`src/rtl/filter_mac_sequencer_if.sv`:
```
// Sample-in / MAC-drive / result-out signal bundle of the FIR sequencer.
// The master side is the sequencer; the slave side is the sample source, MAC and consumer.
interface filter_mac_sequencer_if #(
  parameter int DATA_W = 33,
  parameter int TAP_W  = 4
);
  logic [DATA_W-1:0] inSignal;
  logic              newData;
  logic              macStart;
  logic [DATA_W-1:0] macA;
  logic [TAP_W-1:0]  macTap;
  logic              macFirst;
  logic              macAck;
  logic [DATA_W-1:0] macResult;
  logic [DATA_W-1:0] outSignal;
  logic              dataReady;
  logic              busy;
  logic              overrun;

  modport master (
    input  inSignal, newData, macAck, macResult,
    output macStart, macA, macTap, macFirst, outSignal, dataReady, busy, overrun
  );

  modport slave (
    output inSignal, newData, macAck, macResult,
    input  macStart, macA, macTap, macFirst, outSignal, dataReady, busy, overrun
  );
endinterface

```
`src/rtl/filter_mac_sequencer.sv`:
```
// FIR control path: owns the circular sample delay line and walks an external
// MAC through every tap, one product at a time, for each accepted sample.
module filter_mac_sequencer #(
  parameter int DATA_W = 33,
  parameter int NTAPS  = 11,
  parameter int TAP_W  = 4
) (
  input logic                    clk,
  input logic                    rst,
  filter_mac_sequencer_if.master bus
);
  typedef enum logic [1:0] {StIdle, StIssue, StWait, StDone} state_e;

  localparam logic [TAP_W-1:0] LastTap = TAP_W'(NTAPS - 1);

  state_e            state;
  logic [DATA_W-1:0] delayLine [NTAPS];
  logic [TAP_W-1:0]  wp;
  logic [TAP_W-1:0]  wpNew;
  logic [TAP_W-1:0]  tap;
  logic [TAP_W-1:0]  nextTap;

  // Slot of tap k relative to the newest sample, modulo a non-power-of-2 depth.
  function automatic logic [TAP_W-1:0] tapSlot(input logic [TAP_W-1:0] base,
                                               input logic [TAP_W-1:0] k);
    if (base >= k) return base - k;
    return TAP_W'(int'(base) + NTAPS - int'(k));
  endfunction

  assign nextTap  = tap + TAP_W'(1);
  assign bus.busy = (state != StIdle);

  always_ff @(posedge clk or negedge rst) begin
    if (!rst) begin
      state         <= StIdle;
      wp            <= '0;
      wpNew         <= '0;
      tap           <= '0;
      for (int i = 0; i < NTAPS; i++) delayLine[i] <= '0;
      bus.macStart  <= 1'b0;
      bus.macA      <= '0;
      bus.macTap    <= '0;
      bus.macFirst  <= 1'b0;
      bus.outSignal <= '0;
      bus.dataReady <= 1'b0;
      bus.overrun   <= 1'b0;
    end else begin
      bus.macStart  <= 1'b0;
      bus.dataReady <= 1'b0;
      // Samples arriving mid-sequence are lost; flag it until the next reset.
      if (bus.newData && (state == StIssue || state == StWait)) bus.overrun <= 1'b1;

      case (state)
        StIdle, StDone: begin
          if (bus.newData) begin
            delayLine[wp] <= bus.inSignal;
            wpNew         <= wp;
            wp            <= (wp == LastTap) ? '0 : wp + TAP_W'(1);
            tap           <= '0;
            // Tap 0 is the incoming sample itself, so bypass the delay line.
            bus.macStart  <= 1'b1;
            bus.macTap    <= '0;
            bus.macA      <= bus.inSignal;
            bus.macFirst  <= 1'b1;
            state         <= StIssue;
          end else begin
            state <= StIdle;
          end
        end
        StIssue: state <= StWait;
        StWait: begin
          if (bus.macAck) begin
            if (tap == LastTap) begin
              bus.outSignal <= bus.macResult;
              bus.dataReady <= 1'b1;
              state         <= StDone;
            end else begin
              tap          <= nextTap;
              bus.macStart <= 1'b1;
              bus.macTap   <= nextTap;
              bus.macA     <= delayLine[tapSlot(wpNew, nextTap)];
              bus.macFirst <= 1'b0;
              state        <= StIssue;
            end
          end
        end
        default: state <= StIdle;
      endcase
    end
  end
endmodule

```
`src/flat_wrapper.sv`:
```
// flat-port wrapper written by rule: the top's interface ports become plain ports
module filter_mac_sequencer_flat 
#(
  parameter int DATA_W = 33,
  parameter int NTAPS  = 11,
  parameter int TAP_W  = 4
)
  (clk, rst, bus_inSignal, bus_newData, bus_macAck, bus_macResult, bus_macStart, bus_macA, bus_macTap, bus_macFirst, bus_outSignal, bus_dataReady, bus_busy, bus_overrun);
  filter_mac_sequencer_if #(.DATA_W(DATA_W), .TAP_W(TAP_W)) bus_i ();
  input logic clk;
  input logic rst;
  input wire logic [$bits(bus_i.inSignal)-1:0] bus_inSignal;
  input wire logic [$bits(bus_i.newData)-1:0] bus_newData;
  input wire logic [$bits(bus_i.macAck)-1:0] bus_macAck;
  input wire logic [$bits(bus_i.macResult)-1:0] bus_macResult;
  output wire logic [$bits(bus_i.macStart)-1:0] bus_macStart;
  output wire logic [$bits(bus_i.macA)-1:0] bus_macA;
  output wire logic [$bits(bus_i.macTap)-1:0] bus_macTap;
  output wire logic [$bits(bus_i.macFirst)-1:0] bus_macFirst;
  output wire logic [$bits(bus_i.outSignal)-1:0] bus_outSignal;
  output wire logic [$bits(bus_i.dataReady)-1:0] bus_dataReady;
  output wire logic [$bits(bus_i.busy)-1:0] bus_busy;
  output wire logic [$bits(bus_i.overrun)-1:0] bus_overrun;
  assign bus_i.inSignal = bus_inSignal;
  assign bus_i.newData = bus_newData;
  assign bus_i.macAck = bus_macAck;
  assign bus_i.macResult = bus_macResult;
  assign bus_macStart = bus_i.macStart;
  assign bus_macA = bus_i.macA;
  assign bus_macTap = bus_i.macTap;
  assign bus_macFirst = bus_i.macFirst;
  assign bus_outSignal = bus_i.outSignal;
  assign bus_dataReady = bus_i.dataReady;
  assign bus_busy = bus_i.busy;
  assign bus_overrun = bus_i.overrun;
  filter_mac_sequencer #(.DATA_W(DATA_W), .NTAPS(NTAPS), .TAP_W(TAP_W)) u_core (.clk(clk), .rst(rst), .bus(bus_i));
endmodule
```
`config.mk`:
```
export PLATFORM = asap7
export DESIGN_NAME = filter_mac_sequencer_flat
export DESIGN_NICKNAME = d
export VERILOG_FILES = /design/src/rtl/filter_mac_sequencer_if.sv /design/src/rtl/filter_mac_sequencer.sv /design/src/flat_wrapper.sv
export SDC_FILE = /design/constraint.sdc
export NUM_CORES = 1
export LEC_CHECK = 0
export BUFFER_PORTS_ARGS = -buffer_cell BUFx2_ASAP7_75t_R
export CORE_MARGIN = 1
export CORE_UTILIZATION = 35
export CORNER = TC
export DETAILED_ROUTE_END_ITERATION = 10
export GPL_TIMING_DRIVEN = 0
export PLACE_DENSITY = 0.5
export SLEW_MARGIN = 25
export SYNTH_ARGS = -nofsm -noshare
export SYNTH_HDL_FRONTEND = slang
export SYNTH_SLANG_ARGS = --single-unit
```
`constraint.sdc`:
```
# times in ps, capacitances in fF
create_clock -name clk -period 540 [get_ports clk]
set_input_delay 81 -clock clk [delete_from_list [all_inputs] [get_ports clk]]
set_output_delay 81 -clock clk [all_outputs]
set_load 2 [all_outputs]
```
==> results of run 1 <==
## cell type report
class                   instances  area, sq um
flip-flops and latches        447          169
plain buffers                 217         16.6
clock inverters                12         1.02
repair buffers                218         18.7
multi-input cells            1508          145
inverters                      92         4.05
tie cells                     447         19.6
clock buffers                  37         9.99
fillers                      4756          558
well taps                     286         8.34
## registers in the layout (all words and copies together) (netlist names)
signal,count
u_core.bus.macTap,4
u_core.bus.overrun,1
u_core.bus.dataReady,1
u_core.bus.outSignal,33
u_core.bus.macFirst,1
u_core.state,2
u_core.bus.macA,33
u_core.bus.macStart,1
u_core.wpNew,4
u_core.delayLine,363
u_core.wp,4
## Yosys cell counts (all sizes together)
cell and n:
OAI22 35, DFFASRHQN 447, NAND3 2, XOR2 3, NOR2 396, OR4 2
OA21 75, AND4 6, FA 2, AND3 140, OR5 2, OR3 38
AO32 4, OAI21 34, TIEHI 1, OR2 8, AND2 54, AO221 3
AO21 507, NAND2 16, INV 92, OA22 67, OA211 34, AOI211 1
BUF 218, XNOR2 5, AOI21 70, AND5 2, AO22 2
## kinds of logic after synthesis
logic type                 after synthesis  synth area share (%)
AOI/OAI and AO/OA                      832                  25.2
and+or+nand+nor                        666                  17.7
DFF                                    447                  50.5
buffers and inverters                  310                  6.10
xor gates and xnor gates                 8                 0.387
adders and majority gates                2                 0.122
other                                    1                0.0130
## power by group
| part | switching [mW] | internal (mW) | leakage [nW] |
|---|---|---|---|
| Sequential | 0.315 | 1.65 | 84.6 |
| Clock | 0.366 | 0.397 | 16.7 |
| Combinational | 2.17 | 1.93 | 164 |
## worst paths after layout
kind	start	end	slack [ps]	depth (start not counted)
setup reg to reg	u_core.bus.macTap[0]$_DFFE_PN0P_	u_core.bus.macA[15]$_DFFE_PN0P_	10	14
hold / removal	bus_inSignal[16]	u_core.delayLine[49]$_DFFE_PN0P_	5	2
max in group asynchronous	rst	u_core.delayLine[17]$_DFFE_PN0P_	290	6
setup / recovery	u_core.bus.macTap[0]$_DFFE_PN0P_	u_core.bus.macA[15]$_DFFE_PN0P_	10	14
hold reg to reg	u_core.bus.overrun$_DFFE_PN0P_	u_core.bus.overrun$_DFFE_PN0P_	56	1
min in group asynchronous	rst	u_core.delayLine[299]$_DFFE_PN0P_	11	3
## per-layer routing
layer	vias to the layer above	global-route usage [%]	share of wire [%]
M4	176	2.30	8.9
M7	-	0	0
M2	14900	27.2	40
M5	2	1.96	2.7
M3	1622	22.4	49
M1	8628	-	-
M6	0	0	0.049
## metrics by stage
stage | TNS (ps) | hold WS (ps)
after floorplan | 0 | 53.7
after global placement | -171417 | 55.3
after detailed placement | -899 | 56.5
after CTS | 0 | 0.150
after global routing | -4.55 | 0.592
final | 0 | 5.43
## critical path, stage by stage (launching register included)
cell                     delay (ps)
DFFASRHQNx1_ASAP7_75t_R          61
BUFx6f_ASAP7_75t_R               27
XOR2x2_ASAP7_75t_R               38
INVx1_ASAP7_75t_R                13
FAx1_ASAP7_75t_R                 34
INVx1_ASAP7_75t_R                24
AND3x1_ASAP7_75t_R               23
AO32x1_ASAP7_75t_R               29
AO32x1_ASAP7_75t_R               31
OR4x2_ASAP7_75t_R                62
NAND2x2_ASAP7_75t_R              32
BUFx3_ASAP7_75t_R                36
OA22x2_ASAP7_75t_R               31
OA211x2_ASAP7_75t_R              29
OA21x2_ASAP7_75t_R               23
## what timing repair did
item                                    4_1_cts  5_1_grt
pin swaps                                     1        4
hold buffers                                 56        2
endpoints found under the setup margin       32       31
setup buffers                                 2        7
gates resized for setup                       5        9
endpoints found under the hold margin        76        2
==> reports/metrics.yaml, run 1 <==
final_layout:
  layout-drive-gt1-share_pct: 24.8
  finalCoreUtilization_pct: 41.4
  post_layout_nonfiller_instances: 3264
  layout.cells.most_common_list: "507 x AO21x1_ASAP7_75t_R, 447 x DFFASRHQNx1_ASAP7_75t_R, 447 x TIEHIx1_ASAP7_75t_R"
  fin_area_sq_um: 393
  count_of_antenna_diodes_in_the_layout: 0
  synthToLayoutAreaGrowth_pct: 17.3
  layout_commonest_cell: "AO21x1_ASAP7_75t_R"
  finalNetCount: 3030
run:
  cap_violations: 0
global_route:
  grt_pass1_wl_microns: 14500
  largest_net_degree_at_the_start_of_global_routing: 75
  globalRouteTotalUtil_pct: 11.0
  grt_pass1_vias: 22100
  globalRouteOverflowTotal: 0
route:
  drt_first_pass_iters: 4
  final_routed_wire_length_divided_by_cell_count_microns: 3.13
  drcViolationCount: 0
  m4_length_microns: 911
  vias: 25300
  m3WireLength_microns: 4970
  postRouteAntennaNets: 0
  wl_microns: 10200
  drt_iter0_markers: 589
  drt_via_density: 7.75
  wl_m2_microns: 4070
floorplanning:
  die_width_microns: 32.9
  die-area_sq_um: 1090
  core.rowCount: 114
  initial_core_util_pct: 35.3
  die-height_microns: 32.9
  core_region_area_sq_um: 951
  floorplan.io_pins: 145
synth:
  synthDistinctLibCells: 39
  synth_area_leaders: "DFFASRHQNx1_ASAP7_75t_R 51%, AO21x1_ASAP7_75t_R 13%, NOR2x1_ASAP7_75t_R 10%"
  synth_cells: 2266
  synth_top_area_share_pct: 50.5
  synth_seq_area_share_pct: 50.5
  ys_warn_count: 1
  syn-cell-area_sq_um: 335
  syn-mean-instance-area_sq_um: 0.148
  synth-seq-cells: 447
  post-synth-top-area-cell: "DFFASRHQNx1_ASAP7_75t_R"
worst_hold_path:
  timing.hold.worst.class: "primary input to flip-flop"
timing:
  timing.slew.headroom_pct: 50.9
  setup_violations: 0
  timing_worst_slew_pin_value_ps: 157
  worst_slack_ps: 10.3
  timing.final.crit_share_pct: 98.1
  finalHoldViolCount: 0
  max_fclk_mhz: 1890
  slew_viol_final: 0
  worst_clock_skew_ps: 12.1
  fin_crit_ps: 530
critical_path:
  timing_worst_setup_path_type: "flip-flop to flip-flop"
  critPathArrivalTime_ps: 607
  critical_path.max_fanout: 10
  timing.critical_path.from_type: "flip-flop"
  setup.worst_path.end_class: "flip-flop"
  worst_ep_required_time_ps: 617
cts:
  clkSinkCount: 447
  clock_latency_late_sink_ps: 101
  clock_tree_from_tritoncts: "built"
  cts_htree_levels: 1
  clock_tree.root_cell: "BUFx8_ASAP7_75t_R"
  clk_pin_slew_worst_paths_ps: 18
  clk_path_buf_depth: 3
  tritoncts.num_buffers: 27
place:
  port-buffer-count: 144
  finalWeightedCongestion: 0.586
  pre_cts_ws_ps: -40.1
  detailed_place.area_sq_um: 377
  dp_hpwl_microns: 7110
  numPlacedInstances: 3149
run_status:
  outcome: "complete, no violations"
pwr:
  worst_ir_drop_vdd_mv: 7.79
  p_per_cell_area_nw_per_um2: 17400
  total_power_mw: 6.83
  leakagePower_nw: 265
(Power assumes the default switching activity.)
==> run 2, diff against run 1 <==
- CELL_PAD_IN_SITES_DETAIL_PLACEMENT: not set -> 1
- CELL_PAD_IN_SITES_GLOBAL_PLACEMENT: not set -> 2
- PLACE_DENSITY: 0.5 -> 0.67
==> reports/metrics.yaml, run 2 (synthesis gave the netlist of run 1 again) <==
final_layout:
  synthToLayoutAreaGrowth_pct: 17.9
  layout.cells.most_common_list: "507 x AO21x1_ASAP7_75t_R, 447 x DFFASRHQNx1_ASAP7_75t_R, 447 x TIEHIx1_ASAP7_75t_R"
  largest_register_ffs: 363
  layout_commonest_cell: "AO21x1_ASAP7_75t_R"
  fillerInstances: 5793
  finalNetCount: 3042
  largest_register: "u_core.delayLine"
  reg.largest.list: "u_core.delayLine: 363 flops, u_core.bus.macA: 33 flops, u_core.bus.outSignal: 33 flops"
  layout-drive-gt1-share_pct: 25.1
  finalCoreUtilization_pct: 41.6
  count_of_antenna_diodes_in_the_layout: 0
  post_layout_nonfiller_instances: 3276
place:
  numPlacedInstances: 3149
  port-buffer-count: 144
  pre_cts_ws_ps: -46.3
  finalWeightedCongestion: 0.585
  dp_hpwl_microns: 7520
pwr:
  leakagePower_nw: 268
  worst_ir_drop_vdd_mv: 5.48
  p_per_cell_area_nw_per_um2: 17500
  total_power_mw: 6.92
route:
  drt_via_density: 7.77
  drcViolationCount: 0
  postRouteAntennaNets: 0
  drt_iter0_markers: 465
  wl_microns: 10800
  vias: 25500
  final_routed_wire_length_divided_by_cell_count_microns: 3.29
  drt_first_pass_iters: 5
cts:
  clk_pin_slew_worst_paths_ps: 19
  clock_latency_late_sink_ps: 106
  clk_path_buf_depth: 3
  clock_tree.root_cell: "BUFx8_ASAP7_75t_R"
  clock_tree_from_tritoncts: "built"
  tritoncts.num_buffers: 28
  clkSinkCount: 447
  cts_htree_levels: 1
critical_path:
  timing.critical_path.from_type: "flip-flop"
  critPathArrivalTime_ps: 623
  setup.worst_path.end_class: "flip-flop"
  worstRegToRegCells: 14
  timing_worst_setup_path_type: "flip-flop to flip-flop"
  worst_ep_required_time_ps: 633
  critical_path.max_fanout: 8
run:
  cap_violations: 0
global_route:
  largest_net_degree_at_the_start_of_global_routing: 74
  grt_pass1_vias: 23200
  grt_pass1_wl_microns: 15300
  globalRouteTotalUtil_pct: 11.7
  globalRouteOverflowTotal: 0
timing:
  timing.slew.headroom_pct: 48.2
  worst_slack_ps: 9.91
  timing_worst_slew_pin_value_ps: 166
  timing.final.crit_share_pct: 98.2
  max_fclk_mhz: 1890
  finalHoldViolCount: 0
  worst_clock_skew_ps: 12.9
  holdWs_ps: 6.54
  slew_viol_final: 0
  fin_crit_ps: 530
  setup_violations: 0
floorplanning:
  core_region_area_sq_um: 951
  floorplan.io_pins: 145
  die-area_sq_um: 1090
  die-height_microns: 32.9
  core.rowCount: 114
  die_width_microns: 32.9
  initial_core_util_pct: 35.3
run_status:
  outcome: "complete, no violations"
worst_hold_path:
  worst_hold_path.num_cells: 4
  timing.hold.worst.class: "primary input to flip-flop"
==> run 2: changes by cell type in the layout (fill, tap and decap cells not counted), moves of 2 or more <==
cell | previous run | this run
BUFx2_ASAP7_75t_R | 392 | 407
INVx5_ASAP7_75t_R | 2 | 0
INVx3_ASAP7_75t_R | 4 | 0
INVx4_ASAP7_75t_R | 6 | 0
BUFx8_ASAP7_75t_R | 9 | 12
==> run 2: what timing repair did <==
action                                 in CTS  in global routing
resized for setup                           6                 10
hold buffers                               66                  0
endpoints found under the hold margin      84                  0
pin swaps                                   1                  4
setup endpoints to repair                  33                 32
setup buffers                               2                 10
==> run 2: per-stage QoR <==
step,cell area (sq um),setup TNS [ps]
global route,395,-3.19
finish,395,0
floorplan,355,0
global placement,374,-174439
detailed placement,377,-1112
CTS,394,0
==> run 2: layout make-up <==
class / instances / area, sq um / area share, %
clock inverters: 1 / 0.379 / 0.0959
multi-input cells: 1508 / 145 / 36.8
clock buffers: 49 / 11.5 / 2.92
flip-flops and latches: 447 / 169 / 42.9
well taps: 286 / 8.34 / 2.11
plain buffers: 217 / 16.7 / 4.24
tie cells: 447 / 19.6 / 4.95
repair buffers: 229 / 19.6 / 4.97
inverters: 92 / 4.05 / 1.03
==> run 2: worst paths after layout <==
path,start,slack (ps),end
setup / recovery,u_core.bus.macTap[0]$_DFFE_PN0P_,10,u_core.bus.macA[20]$_DFFE_PN0P_
hold / removal,bus_newData,7,u_core.bus.overrun$_DFFE_PN0P_
setup reg to reg,u_core.bus.macTap[0]$_DFFE_PN0P_,10,u_core.bus.macA[20]$_DFFE_PN0P_
hold reg to reg,u_core.bus.overrun$_DFFE_PN0P_,57,u_core.bus.overrun$_DFFE_PN0P_
max in group asynchronous,rst,317,u_core.delayLine[8]$_DFFE_PN0P_
min in group asynchronous,rst,14,u_core.bus.outSignal[5]$_DFFE_PN0P_
==> run 2: where the power goes <==
part / leakage, nW / total (mW) / internal (mW) / switching [mW]
clock: 17.8 / 0.803 / 0.441 / 0.362
combinational: 165 / 4.15 / 1.95 / 2.20
sequential: 84.6 / 1.97 / 1.65 / 0.317
total: 268 / 6.92 / 4.04 / 2.88
==> run 2: critical path, stage by stage (launching register included) <==
cell,delay (ps)
DFFASRHQNx1_ASAP7_75t_R,62
BUFx6f_ASAP7_75t_R,24
XOR2x2_ASAP7_75t_R,36
INVx1_ASAP7_75t_R,13
FAx1_ASAP7_75t_R,36
INVx1_ASAP7_75t_R,23
AND4x1_ASAP7_75t_R,23
AO32x1_ASAP7_75t_R,28
AO221x1_ASAP7_75t_R,30
OR4x2_ASAP7_75t_R,62
BUFx6f_ASAP7_75t_R,33
OR2x6_ASAP7_75t_R,36
OA22x2_ASAP7_75t_R,30
OA211x2_ASAP7_75t_R,40
OA21x2_ASAP7_75t_R,26
==> run 2: metal layers <==
metal	vias to the layer above	routed length [microns]	GRT usage, %
M1	8654	-	-
M4	151	800	1.96
M2	15300	4410	28.8
M5	2	195	1.46
M3	1379	5380	24.7
M6	0	0	0
M7	-	0	0
==> run 3, diff against run 2 <==
- PLACE_DENSITY: 0.67 -> not set
- PLACE_DENSITY_LB_ADDON: not set -> 0.1
==> reports/metrics.yaml, run 3 (synthesis gave the netlist of run 1 again) <==
cts:
  clk_pin_slew_worst_paths_ps: 18
  clock_latency_late_sink_ps: 103
  clock_tree.root_cell: "BUFx8_ASAP7_75t_R"
  clk_path_buf_depth: 3
  tritoncts.num_buffers: 28
  clock_tree_from_tritoncts: "built"
  cts_htree_levels: 1
  clkSinkCount: 447
route:
  postRouteAntennaNets: 0
  vias: 25600
  drt_iter0_markers: 597
  drt_via_density: 7.82
  drcViolationCount: 0
  wl_microns: 10800
  final_routed_wire_length_divided_by_cell_count_microns: 3.31
  drt_first_pass_iters: 4
critical_path:
  reg2reg_slack_ps: 10
  critPathArrivalTime_ps: 608
  critical_path.max_fanout: 10
  timing.critical_path.from_type: "flip-flop"
  timing_worst_setup_path_type: "flip-flop to flip-flop"
  worst_ep_required_time_ps: 618
  crit_start: "u_core.bus.macTap[1]$_DFFE_PN0P_"
  setup.worst_path.end_class: "flip-flop"
  critical_path.reg2reg.startpoint: "u_core.bus.macTap[1]$_DFFE_PN0P_"
global_route:
  globalRouteTotalUtil_pct: 11.8
  grt_pass1_wl_microns: 15400
  grt_pass1_vias: 23400
  largest_net_degree_at_the_start_of_global_routing: 76
  globalRouteOverflowTotal: 0
run_status:
  outcome: "complete, no violations"
final_layout:
  synthToLayoutAreaGrowth_pct: 17.8
  layout.cells.most_common_list: "507 x AO21x1_ASAP7_75t_R, 447 x DFFASRHQNx1_ASAP7_75t_R, 447 x TIEHIx1_ASAP7_75t_R"
  largest_register: "u_core.delayLine"
  reg.largest.list: "u_core.delayLine: 363 flops, u_core.bus.macA: 33 flops, u_core.bus.outSignal: 33 flops"
  fin_area_sq_um: 395
  layout_commonest_cell: "AO21x1_ASAP7_75t_R"
  finalCoreUtilization_pct: 41.5
  count_of_antenna_diodes_in_the_layout: 0
  finalNetCount: 3041
  largest_register_ffs: 363
  layout-drive-gt1-share_pct: 25.1
place:
  port-buffer-count: 144
  finalWeightedCongestion: 0.582
  dp_hpwl_microns: 7530
  detailed_place.area_sq_um: 377
floorplanning:
  die-height_microns: 32.9
  die_width_microns: 32.9
  initial_core_util_pct: 35.3
  floorplan.io_pins: 145
  core_region_area_sq_um: 951
  die-area_sq_um: 1090
  core.rowCount: 114
worst_hold_path:
  timing.hold.worst.class: "primary input to flip-flop"
  hold_start: "bus_inSignal[4]"
pwr:
  power_switching_mw: 2.89
  internal_power_mw: 4.03
  switching_share_pct: 41.7
  power_frac_clock_pct: 11.8
  worst_ir_drop_vdd_mv: 5.64
  share_comb_of_total_power_pct: 59.7
  pwr-share-seq_pct: 28.5
  p_per_cell_area_nw_per_um2: 17500
  leakagePower_nw: 268
timing:
  max_fclk_mhz: 1890
  setup_violations: 0
  rsz_0062_raised_after_global_routing: "false"
  slew_viol_final: 0
  timing_worst_slew_pin_value_ps: 198
  timing.slew.headroom_pct: 38.0
  finalHoldViolCount: 0
  fin_crit_ps: 530
  worst_clock_skew_ps: 11.2
  timing.final.crit_share_pct: 98.2
  setup_total_negative_slack_ps: 0
run:
  cap_violations: 0
==> run 3: changes by cell type in the layout (fill, tap and decap cells not counted), moves of 2 or more <==
| cell | change |
|---|---|
| BUFx2_ASAP7_75t_R | -5 |
| BUFx4f_ASAP7_75t_R | +2 |
| BUFx8_ASAP7_75t_R | -2 |
| INVx3_ASAP7_75t_R | +2 |
| INVx4_ASAP7_75t_R | +2 |
| INVx5_ASAP7_75t_R | +2 |
==> run 3: area by class of cell <==
cell class	count	area, sq um
plain buffers	217	16.6
clock buffers	46	11.5
clock inverters	6	0.525
fillers	5788	556
inverters	92	4.05
multi-input cells	1508	145
flip-flops and latches	447	169
well taps	286	8.34
tie cells	447	19.6
repair buffers	228	19.6
==> run 3: worst max-delay path, cell delays in order, from the launching register on <==
cell                     delay (ps)
DFFASRHQNx1_ASAP7_75t_R          73
BUFx3_ASAP7_75t_R                30
OR3x1_ASAP7_75t_R                32
BUFx6f_ASAP7_75t_R               24
XNOR2x1_ASAP7_75t_R              25
AO221x2_ASAP7_75t_R              49
AO21x1_ASAP7_75t_R               36
BUFx3_ASAP7_75t_R                35
AND2x2_ASAP7_75t_R               41
BUFx2_ASAP7_75t_R                41
AO21x1_ASAP7_75t_R               31
OAI22x1_ASAP7_75t_R              20
OA211x2_ASAP7_75t_R              33
OA21x2_ASAP7_75t_R               22
==> run 3: what timing repair did <==
item,4_1_cts,5_1_grt
setup endpoints to repair,33,30
hold buffers,64,0
resized for setup,7,9
endpoints found under the hold margin,82,0
setup buffers,5,7
gates cloned,0,1
pin swaps,4,2
==> run 3: path summary, 6_finish.rpt <==
check / to / cells after the start
hold / removal: u_core.delayLine[37]$_DFFE_PN0P_ / 2
hold reg to reg: u_core.bus.overrun$_DFFE_PN0P_ / 1
min in group asynchronous: u_core.bus.macTap[2]$_DFFE_PN0P_ / 3
setup reg to reg: u_core.bus.macA[26]$_DFFE_PN0P_ / 13
max in group asynchronous: u_core.delayLine[43]$_DFFE_PN0P_ / 4
setup / recovery: u_core.bus.macA[26]$_DFFE_PN0P_ / 13
==> run 3: metrics by stage <==
step	power [mW]	cells	worst slack, ps	hold WS [ps]
after global placement	6.00	3142	-435	55.7
after floorplan	5.17	2712	41.0	53.7
final	6.92	3277	9.76	5.67
after global routing	7.14	3277	0.841	0.858
after detailed placement	6.02	3149	-46.9	56.5
after CTS	6.88	3270	0.634	0.562
==> run 3: power groups by stage <==
stage | registers, mW | clock network (mW) | logic [mW]
after detailed placement | 1.99 | 0 | 4.02
after global routing | 1.99 | 0.857 | 4.29
final | 1.97 | 0.817 | 4.13
after floorplan | 1.95 | 0 | 3.22
after global placement | 2.01 | 0 | 3.99
after CTS | 1.97 | 0.827 | 4.09
==> run 3: layer usage <==
layer	vias to the layer above	wire [microns]	GRT usage (%)
M1	8653	-	-
M2	15400	4430	29.1
M3	1384	5440	24.9
M4	155	797	1.90
M5	2	178	1.32
M6	0	1	0
M7	-	0	0
